[config.mk]
export PLATFORM = asap7
export DESIGN_NAME = instr_fetch_unit
export DESIGN_NICKNAME = d
export VERILOG_FILES = /design/src/rtl/instr_fetch_unit.sv
export SDC_FILE = /design/constraint.sdc
export NUM_CORES = 1
export LEC_CHECK = 0
export BUFFER_PORTS_ARGS = -buffer_cell BUFx2_ASAP7_75t_R
export CORE_MARGIN = 1.5
export CORE_UTILIZATION = 50
export CORNER = BC
export DETAILED_ROUTE_END_ITERATION = 7
export PLACE_DENSITY_LB_ADDON = 0.12
export SLEW_MARGIN = 20
export SYNTH_ARGS = -nofsm -noshare
export SYNTH_HDL_FRONTEND = slang
export SYNTH_SLANG_ARGS = --single-unit
[constraint.sdc]
# times in ps, capacitances in fF
create_clock -name clk -period 180 [get_ports clk]
set_input_delay 36 -clock clk [delete_from_list [all_inputs] [get_ports clk]]
set_output_delay 36 -clock clk [all_outputs]
set_load 2 [all_outputs]
[src/rtl/instr_fetch_unit.sv]
// Instruction fetch unit for the nibble CPU.
// Owns the PC, reads a combinational 5-bit/8-bit instruction memory,
// assembles one- or two-byte instructions and presents each over a
// valid/ready handshake. Jumps redirect the PC; the halt opcode stops
// fetching once delivered.
module instr_fetch_unit #(
  parameter logic [15:0] TWO_BYTE_MASK = 16'h000D,
  parameter logic [3:0]  HALT_OPC      = 4'h1,
  parameter logic [4:0]  RESET_PC      = 5'd0
) (
  input  logic       clk,
  input  logic       reset,
  output logic [4:0] mem_addr,
  input  logic [7:0] mem_data,
  output logic       instr_valid,
  input  logic       instr_ready,
  output logic [3:0] instr_opcode,
  output logic [3:0] instr_operand,
  output logic [7:0] instr_imm,
  output logic       instr_two_byte,
  output logic [4:0] instr_pc,
  input  logic       jmp_valid,
  input  logic [4:0] jmp_addr,
  output logic       halted
);

  typedef enum logic [1:0] {
    FETCH0  = 2'd0,
    FETCH1  = 2'd1,
    PRESENT = 2'd2,
    HALTED  = 2'd3
  } state_t;

  state_t     state;
  logic [4:0] pc;

  // The memory address is always the current PC; the memory answers
  // combinationally, so data is captured on the same edge.
  assign mem_addr = pc;

  // Fetch state machine with all instruction outputs registered.
  always_ff @(posedge clk or posedge reset) begin
    if (reset) begin
      state          <= FETCH0;
      pc             <= RESET_PC;
      instr_valid    <= 1'b0;
      instr_opcode   <= 4'h0;
      instr_operand  <= 4'h0;
      instr_imm      <= 8'h00;
      instr_two_byte <= 1'b0;
      instr_pc       <= 5'd0;
      halted         <= 1'b0;
    end else if (jmp_valid) begin
      // A redirect beats everything, including a pending halt transition;
      // any half-fetched or unaccepted instruction is dropped.
      state       <= FETCH0;
      pc          <= jmp_addr;
      instr_valid <= 1'b0;
      halted      <= 1'b0;
    end else begin
      case (state)
        FETCH0: begin
          instr_opcode  <= mem_data[7:4];
          instr_operand <= mem_data[3:0];
          instr_pc      <= pc;
          pc            <= pc + 5'd1;
          if (TWO_BYTE_MASK[mem_data[7:4]]) begin
            state <= FETCH1;
          end else begin
            instr_imm      <= 8'h00;
            instr_two_byte <= 1'b0;
            instr_valid    <= 1'b1;
            state          <= PRESENT;
          end
        end
        FETCH1: begin
          // PC wraps naturally from 31 to 0 for the immediate byte.
          instr_imm      <= mem_data;
          instr_two_byte <= 1'b1;
          pc             <= pc + 5'd1;
          instr_valid    <= 1'b1;
          state          <= PRESENT;
        end
        PRESENT: begin
          if (instr_ready) begin
            instr_valid <= 1'b0;
            if (instr_opcode == HALT_OPC) begin
              halted <= 1'b1;
              state  <= HALTED;
            end else begin
              state <= FETCH0;
            end
          end
        end
        HALTED: begin
          // PC frozen; only a jump or reset leaves this state.
          instr_valid <= 1'b0;
          halted      <= 1'b1;
        end
        default: begin
          state <= FETCH0;
        end
      endcase
    end
  end

endmodule

# Word level (Yosys, flattened, before mapping)
# Memories as Yosys holds them, arrays and structs flattened.
# Index checks and enable logic that the tools add are counted.
# W data, S select, Z words.
[totals] output_inout_bits=29 memories=1 latchBits=0 inputBits=17 mem_bits_rw=0 mem_bits_ro=16 ff_bits=31 word_cells=52
[classes] shifts=0 order_cmp=1 reduce_logical=11 mul=0 bitwise=1 eq_ne=8 muxes=20 div=0 add_sub_neg=1
[memory_table] name="(name not given)" words=16 word_bits=1 rd=1 rd_ports_with_merged_regs=0 wr=0 line_no="67" rtl="if (TWO_BYTE_MASK[mem_data[7:4]]) begin"
[ops] operator="$pmux W8 S2" n=1
[ops] operator="$mux W5" n=2
[ops] operator="$ne A3 B3 Y1 const B" n=3
[ops] operator="$mux W1" n=8
[ops] operator="$mux W2" n=4
[ops] operator="$mux W8" n=1
[ops] operator="$pmux W2 S3" n=1
[ops] operator="$reduce_and A2 Y1" n=3
[ops] operator="$reduce_and A3 Y1" n=2
[ops] operator="$add A5 B1 Y5 const B" n=1
[ops] operator="$lt A4 B5 Y1 const B" n=1
[ops] operator="$eq A2 B2 Y1 const B" n=2
[ops] operator="$eq A4 B1 Y1 const B" n=1
[ops] operator="$pmux W1 S2" n=2
[ops] operator="$pmux W1 S4" n=1
[ops] operator="$reduce_bool A2 Y1" n=2
[ops] operator="$reduce_bool A4 Y1" n=1
[ops] operator="$reduce_bool A3 Y1" n=1
[ops] operator="$eq A2 B1 Y1 const B" n=1
[ops] operator="$logic_not A2 Y1" n=1
[ops] operator="$ne A2 B2 Y1 const B" n=1
[ops] operator="$reduce_or A2 Y1" n=1
[ops] operator="$not A1 Y1" n=1

# Longest topological paths before layout
# Gate-level depths: netlist of run 1.
[depth] depth_word=5 mapped_depth=5 ltp_nobuf=4

# Least setup slack after synthesis of run 1
# OpenSTA, ideal clock, no wires.
[synth_timing] path_type="register -> register" start="register state[0]" end="register instr_imm[0]" arrival_time_ps=138.3 period_less_slack_ps=144.1 n_path_buf=1 t_required_ps=174.3 slack_ps=35.9 setup_ps=5.7 path_stages_with_launch=6 path_cell_list="DFFASRHQNx1 INVx4 AND3x1 BUFx6f NOR2x1 AO32x1"
[synth_between] elab_chain_cells=3 word_cells_on_any_way=6 classes_between="eq/ne (2); mux (1); reduce/logical (3)"
[synth_rtl] item="from (decl)" line_no="34" rtl="state_t state;"
[synth_rtl] item="from (signal assigned)" line_no="44" rtl="state <= FETCH0;"
[synth_rtl] item="from (signal assigned)" line_no="56" rtl="state <= FETCH0;"
[synth_rtl] item="from (signal assigned)" line_no="68" rtl="state <= FETCH1;"
[synth_rtl] item="$eq A2 B1 Y1 / $logic_not A2 Y1 (equally long branches)" line_no="61" rtl="case (state)"
[synth_rtl] item="$reduce_bool A2 Y1 (no line) / $ne A2 B2 Y1 (equally long branches)"
[synth_rtl] item="$reduce_and A3 Y1 (no line)"
[synth_rtl] item="to (signal assigned)" line_no="78" rtl="instr_imm <= mem_data;"
[synth_rtl] item="to (decl)" line_no="19" rtl="output logic [7:0] instr_imm,"
# Several ways; a longest one is shown, not always the timed one.
# A chain may end at the register's enable or synchronous reset.

# Worst setup path after layout of run 1
[layout_timing] start="register pc[0] (netlist: mem_addr[0])" end="output port mem_addr[0]"
[layout_lines] item="from (decl)" line_no="35" rtl="logic [4:0] pc;"
[layout_lines] item="from (signal assigned)" line_no="57" rtl="pc <= jmp_addr;"
[layout_lines] item="from (signal assigned)" line_no="66" rtl="pc <= pc + 5'd1;"
[layout_lines] item="from (signal assigned)" line_no="80" rtl="pc <= pc + 5'd1;"
[layout_lines] item="to (decl)" line_no="13" rtl="output logic [4:0] mem_addr,"
# No word-level cell between the ends.

==> results of run 1 <==
==> path summary, 6_finish.rpt <==
kind | slack (ps) | endpoint | start | cells past startpoint
worst max-delay path | 19 | mem_addr[0] | mem_addr[0] | 2
worst min-delay path | 11 | mem_addr[1] | jmp_addr[1] | 2
worst max register to register | 22 | instr_imm[1] | state[0] | 4
worst min register to register | 49 | instr_operand[0] | instr_operand[0] | 2
max in group asynchronous | 135 | instr_pc[1] | reset | 3
min in group asynchronous | 18 | instr_pc[0] | reset | 3
==> final cells by class <==
class / count / area, sq um / area share, %
well taps: 48 / 1.40 / 4.96
multi-input cells: 81 / 8.14 / 28.8
clock buffers: 6 / 0.437 / 1.55
inverters: 34 / 1.59 / 5.63
tie cells: 31 / 1.36 / 4.81
flip-flops and latches: 31 / 11.8 / 41.7
repair buffers: 48 / 3.54 / 12.6
==> power by group through the flow <==
stage	Sequential [mW]	Combinational [mW]	Clock (mW)
2_1_floorplan	0.282	0.164	0
3_3_place_gp	0.285	0.227	0
3_5_place_dp	0.286	0.229	0
4_1_cts	0.280	0.230	0.125
5_1_grt	0.281	0.241	0.133
6_report	0.280	0.228	0.122
==> worst max-delay path: stages, from the launching register on <==
cell and delay [ps]:
DFFASRHQNx1 54, INVx1 17, BUFx2 18
==> state kept, by name (all words and copies together) (netlist names) <==
signal          cells
halted              1
instr_imm           8
instr_opcode        4
instr_operand       4
instr_pc            5
instr_two_byte      1
instr_valid         1
mem_addr            5
state               2
==> cells in the final DEF, fill, tap and decap left out, types with 2 or more instances in the layout <==
cell         netlist  final
TIEHIx1            1     31
XNOR2x2            2      2
OA21x2            15     15
AO32x1             9      9
AND3x1             3      3
OR3x1              9      9
AND2x2             8      8
BUFx2              2     51
DFFASRHQNx1       31     31
XNOR2x1            2      2
INVx3              2      2
OR4x1              2      2
BUFx3              0      3
INVx1             31     31
AO21x1            13     13
NAND2x1            3      3
NOR2x1             9      9
==> per-stage QoR <==
stage	hold WS [ps]	cell area [sq um]	std cells	util, %	setup slack, ps
2_1_floorplan	38.3	23.3	181	-	35.9
3_3_place_gp	48.2	27.8	273	65.1	24.6
3_5_place_dp	49.1	27.8	273	65.1	21.8
4_1_cts	9.56	28.2	279	66.1	17.2
5_1_grt	8.42	28.2	279	66.1	12.8
6_report	10.6	28.2	279	66.1	18.8
==> kinds of logic (layout without fill, tap and decap cells) <==
logic type | Yosys count | in the layout | synth area share, %
AOI/OAI and AO/OA | 39 | 39 | 18.0
and+or+nand+nor | 38 | 38 | 16.0
buffers and inverters | 38 | 88 | 9.23
DFF | 31 | 31 | 53.5
xor gates and xnor gates | 4 | 4 | 3.05
other | 1 | 31 | 0.199
==> metal layers <==
metal	vias up	share of wire, %
M7	-	0
M6	0	0
M5	0	5.1
M4	31	11
M3	119	49
M2	843	34
M1	616	-
==> impl_metrics.yaml, run 1 <==
cts:
  postCtsSetupBuffers: 0
  cts_resized: 0
  cts.path.max_buffers: 2
  cts.sinks: 31
  clkTransAtPathRegs_ps: 19
  clk_latency_ps: 35
  clockRootBuffer: "BUFx2"
  cts_buffers: 5
  ctsHoldBuffers: 0
  cts_tree: "done"
  htree_levels: 2
synth:
  netlist_area_sq_um: 22.0
  ys.flop_type: "DFFASRHQNx1"
  ys_ff_latch: 31
  syn-instance-count: 151
  ys_seq_area_share_pct: 53.5
  ys_types: 24
  netlist.area_leader.share_pct: 53.5
  ys_top_cells_by_area: "DFFASRHQNx1, OA21x2, INVx1, AO21x1, AO32x1"
  syn_area_per_cell_sq_um: 0.145
  synth_top_area_cell: "DFFASRHQNx1"
  synth_common_cells: "DFFASRHQNx1, INVx1, OA21x2"
  ys_warn_count: 1
  synth-async-reset-ratio_pct: 100
drt:
  first_iter_violations: 65
  wl_m3_microns: 220
  routed_via_density: 5.77
  dr.pass1.iters: 2
  drc: 0
  wl_m2_microns: 156
  wl_per_cell_microns: 1.62
  vias: 1609
  drt_wl_total_microns: 453
  ant_nets: 0
  m4_length_microns: 52
grt:
  grt_pass1_vias: 1538
  busiest_layer: "M2"
  gr-usage-m4_pct: 3.20
  grt_pass1_wl_microns: 734
  track_usage_pct: 6.47
  use_m3_pct: 13.1
  m2_usage_pct: 13.2
  grt_max_degree: 32
  gr-total-overflow: 0
sta:
  finalCritPeriodShare_pct: 89.6
  worstMarginPinSlew_ps: 81.8
  fin_tns_setup_ps: 0
  fmax_mhz: 6200
  slew_violations: 0
  fin_crit_ps: 161
  slew_headroom_pct: 74.4
  finalHoldViolCount: 0
  rsz0062_at_grt: "false"
  skew_ps: 2.35
  setup_viol: 0
setup_path:
  endpoint_kind: "primary output"
  arrival_ps: 125
  crit_type: "flip-flop to primary output"
  critPathRequiredTime_ps: 144
  critical_path.max_fanout: 5
  crit_path_start_kind: "flip-flop"
power:
  switchingPower_mw: 0.216
  power_density_mw_per_mm2: 22300
  power_leakage_nw: 12.6
  power_frac_clock_pct: 19.4
  seqPwrFrac_pct: 44.4
  vdd_drop_max_mv: 3.45
  finalPower_mw: 0.629
  p_comb_share_pct: 36.2
  p_int_mw: 0.413
  power.share.switching_pct: 34.4
floorplan:
  die_w_microns: 9.63
  start_util_pct: 51.4
  coreArea_sq_um: 42.7
  rows: 24
  dieArea_sq_um: 92.7
  die_y_microns: 9.63
  ios: 46
placement:
  post-dp-hpwl_microns: 355
  io_buffer_count: 45
  gp_congestion: 0.502
layout:
  area_growth_pct: 28.5
  diodes: 0
  fillers: 247
  drive_gt1_share_pct: 36.4
  nets: 249
worst_hold_path:
  hold_path.class: "input port to flip-flop"
outcome:
  outcome: "complete, no violations"
job:
  cap_violations: 0
No activity file was read; power rests on OpenSTA's default activity.
==> run 2, diff against run 1 <==
Settings changed: PLACE_DENSITY set to 0.77, PLACE_DENSITY_LB_ADDON 0.12 to not set.
==> impl_metrics.yaml, run 2 (synthesis gave the netlist of run 1 again) <==
setup_path:
  crit_buf_inv: 2
  endpoint_kind: "primary output"
  arrival_ps: 126
  critPathSlowestCell: "DFFASRHQNx1"
  cpPeakStageDelay_ps: 54
  critical_path.max_fanout: 5
  r2r_cells: 4
  crit_path_start_kind: "flip-flop"
  crit_type: "flip-flop to primary output"
  cp_cell_sequence: "INVx1, BUFx2"
  cp_top_family: "flip-flops"
  critPathRequiredTime_ps: 144
  path_depth: 2
drt:
  m4_length_microns: 45
  vias: 1620
  wl_m2_microns: 157
  drc: 0
  first_iter_violations: 70
  dr.max_layer_used: "M5"
  dr.pass1.iters: 2
  routed_via_density: 5.77
  wl_m3_microns: 218
  ant_nets: 0
  wl_per_cell_microns: 1.58
  drt_wl_total_microns: 445
sta:
  fin_crit_ps: 162
  slew_violations: 0
  slew_headroom_pct: 76.8
  skew_ps: 2.80
  setup_ws_ps: 17.8
  finalHoldViolCount: 0
  whs_ps: 9.91
  worstMarginPinSlew_ps: 74.3
  setup_viol: 0
  fin_tns_setup_ps: 0
  rsz0062_at_grt: "false"
  finalCritPeriodShare_pct: 90.1
  fmax_mhz: 6170
floorplan:
  die_w_microns: 9.63
  ios: 46
  coreArea_sq_um: 42.7
  rows: 24
  dieArea_sq_um: 92.7
  die_y_microns: 9.63
  start_util_pct: 51.4
cts:
  cts.path.max_buffers: 2
  cts_buffers: 5
  clockRootBuffer: "BUFx2"
  clk_latency_ps: 36
  cts_resized: 0
  cts_tree: "done"
  clkTransAtPathRegs_ps: 21
  ctsHoldBuffers: 0
  cts.sinks: 31
  postCtsSetupBuffers: 0
  htree_levels: 2
placement:
  gp_congestion: 0.489
  place_ws_ps: 20.4
  numPlacedInstances: 273
  post-dp-hpwl_microns: 345
  post_dp_cell_area_sq_um: 27.8
  io_buffer_count: 45
power:
  vdd_drop_max_mv: 5.01
  power_leakage_nw: 12.9
  seqPwrFrac_pct: 40.7
  switchingPower_mw: 0.224
  p_int_mw: 0.462
  power.share.switching_pct: 32.7
  finalPower_mw: 0.686
  power_frac_clock_pct: 26.1
  p_comb_share_pct: 33.1
  power_density_mw_per_mm2: 24000
grt:
  grt_max_degree: 32
  grt_pass1_wl_microns: 727
  grt_pass1_vias: 1515
  gr-total-overflow: 0
  track_usage_pct: 6.31
layout:
  final_common_cell: "BUFx2"
  drive_gt1_share_pct: 36.9
  nets: 249
  area_growth_pct: 30.1
  diodes: 0
  layout_common_cells: "BUFx2, INVx1, DFFASRHQNx1, TIEHIx1, OA21x2"
  top_register: "instr_imm"
  largest_register_ffs: 8
  post-route-cell-area_sq_um: 28.6
  final_core_util_pct: 66.9
  fin_cells: 281
  fillers: 246
job:
  cap_violations: 0
outcome:
  outcome: "complete, no violations"
worst_hold_path:
  hold_depth: 2
  hold_path.class: "input port to flip-flop"
[run 2: cell types whose count changed in the layout (fill, tap and decap cells not counted), sizes merged]
cell,before,now
BUF,54,56
[run 2: worst paths after layout]
kind                                      from                to  slack [ps]
worst max-delay path               mem_addr[0]       mem_addr[0]          18
worst min-delay path               jmp_addr[1]       mem_addr[1]          10
worst max register to register        state[0]      instr_imm[1]          19
worst min register to register  instr_two_byte    instr_two_byte          49
max in group asynchronous                reset          state[1]         141
min in group asynchronous                reset  instr_operand[0]          21
[run 2: final cells by class]
type | instances | area (sq um) | area share, %
clock buffers | 8 | 0.787 | 2.76
tie cells | 31 | 1.36 | 4.75
well taps | 48 | 1.40 | 4.90
flip-flops and latches | 31 | 11.8 | 41.1
inverters | 34 | 1.59 | 5.56
repair buffers | 48 | 3.54 | 12.4
multi-input cells | 81 | 8.14 | 28.5
[run 2: routing by layer]
metal / vias to the layer above / track usage [%]
M1: 618 / -
M2: 859 / 13.4
M3: 108 / 12.6
M4: 35 / 2.70
M5: 0 / 2.06
M6: 0 / 0
M7: - / 0
[run 2: power by group through the flow]
stage               Combinational [mW]  Clock [mW]  Sequential, mW
finish                           0.227       0.179           0.279
global route                     0.240       0.189           0.281
floorplan                        0.164           0           0.282
detailed placement               0.229           0           0.286
global placement                 0.228           0           0.285
CTS                              0.230       0.181           0.280
==> run 3, diff against run 2 <==
Clock period 180 ps to 151 ps, I/O delays scaled along.
==> impl_metrics.yaml, run 3 (synthesis gave the netlist of run 1 again) <==
cts:
  clockRootBuffer: "BUFx2"
  cts.sinks: 31
  clk_latency_ps: 36
  cts.path.max_buffers: 2
  cts_buffers: 5
  htree_levels: 2
  cts_tree: "done"
  clkTransAtPathRegs_ps: 21
sta:
  finalCritPeriodShare_pct: 97.6
  slew_headroom_pct: 78.8
  skew_ps: 2.96
  fin_crit_ps: 147
  rsz0062_at_grt: "true"
  slew_violations: 0
  finalHoldViolCount: 0
  setup_viol: 0
  worstMarginPinSlew_ps: 67.8
  fmax_mhz: 6780
  fin_tns_setup_ps: 0
  setup_ws_ps: 3.57
grt:
  gr-total-overflow: 0
  grt_max_degree: 32
  grt_pass1_wl_microns: 745
  track_usage_pct: 6.44
  grt_pass1_vias: 1561
layout:
  diodes: 0
  fin_cells: 289
  largest_register_ffs: 8
  final_core_util_pct: 68.9
  top_register: "instr_imm"
  drive_gt1_share_pct: 39.8
  multiInputGateArea_sq_um: 8.14
  layout_common_cells: "BUFx2, DFFASRHQNx1, TIEHIx1"
  post-route-cell-area_sq_um: 29.4
  final_common_cell: "BUFx2"
  area_growth_pct: 34.0
  fillers: 240
  nets: 258
  seqCellArea_sq_um: 11.8
floorplan:
  dieArea_sq_um: 92.7
  die_y_microns: 9.63
  ios: 46
  start_util_pct: 51.4
  die_w_microns: 9.63
  rows: 24
  coreArea_sq_um: 42.7
drt:
  first_iter_violations: 57
  drc: 0
  vias: 1690
  ant_nets: 0
  dr.pass1.iters: 3
  wl_per_cell_microns: 1.58
  drt_wl_total_microns: 458
  routed_via_density: 5.85
setup_path:
  crit_path_start_kind: "flip-flop"
  worstReg2RegEnd: "instr_opcode[0]"
  endpoint_kind: "flip-flop"
  critPathRequiredTime_ps: 174
  r2r_start: "state[1]"
  critical_path.max_fanout: 9
  arrival_ps: 170
  r2r_cells: 3
  critical_path.startpoint: "state[1]"
  crit_type: "flip-flop to flip-flop"
  r2r_setup_slack_ps: 4
  endpoint: "instr_opcode[0]"
placement:
  post_dp_cell_area_sq_um: 28.4
  io_buffer_count: 45
  gp_congestion: 0.490
  post-dp-hpwl_microns: 349
  numPlacedInstances: 279
  place_ws_ps: 7.93
job:
  cap_violations: 0
power:
  power_density_mw_per_mm2: 28500
  power_leakage_nw: 13.8
  vdd_drop_max_mv: 6.00
outcome:
  outcome: "complete, no violations"
worst_hold_path:
  hold_path.class: "input port to flip-flop"
run 3: cell count changes in the layout (fill, tap and decap cells not counted), sizes merged:
cell and change:
BUF +8
run 3: timing repair:
action / in CTS / in global routing
setup buffers: 2 / 1
hold endpoints to repair: 0 / 0
hold buffers: 0 / 0
resized for setup: 0 / 2
endpoints found under the setup margin: 2 / 4
run 3: worst min-delay path by stage:
stage | start | endpoint | slack [ps] | depth (start not counted)
floorplan | jmp_addr[1] | mem_addr[1] | 32 | 1
global placement | jmp_addr[1] | mem_addr[1] | 45 | 2
detailed placement | jmp_addr[1] | mem_addr[1] | 45 | 2
CTS | jmp_addr[1] | mem_addr[1] | 3 | 2
global route | jmp_addr[1] | mem_addr[1] | 1 | 2
finish | jmp_addr[1] | mem_addr[1] | 4 | 2
run 3: metal layers:
metal  routed length (microns)  up-vias  GRT usage (%)  share of wire (%)
M2                         162      888           13.8                 35
M3                         218      129           12.7                 48
M5                          27        0           2.38                5.9
M1                           -      636              -                  -
M4                          50       37           2.75                 11
M6                           0        0              0                  0
M7                           0        -              0                  0
run 3: cell type report:
class	instances	area share, %
Clock buffer	7	2.63
Inverter	34	5.50
Multi-Input combinational cell	81	27.7
Sequential cell	31	39.9
Tap cell	48	4.76
Tie cell	31	4.61
Timing Repair Buffer	57	14.9
run 3: power by group:
group,switching [mW],total [mW],internal [mW],leakage (nW)
clock,0.100,0.219,0.119,0.598
sequential,0.0244,0.331,0.307,3.53
combinational,0.146,0.289,0.144,9.62
run 3: worst max-delay path, cell delays in order, from the launching register on:
cell	delay [ps]
DFFASRHQNx1	61
NAND2x1	37
OR3x1	20
OA21x2	16
run 3: through the flow:
| stage | hold slack [ps] | power (mW) |
|---|---|---|
| floorplan | 32.5 | 0.532 |
| global placement | 44.7 | 0.619 |
| detailed placement | 44.5 | 0.621 |
| CTS | 2.62 | 0.841 |
| global route | 1.02 | 0.868 |
| finish | 3.78 | 0.839 |
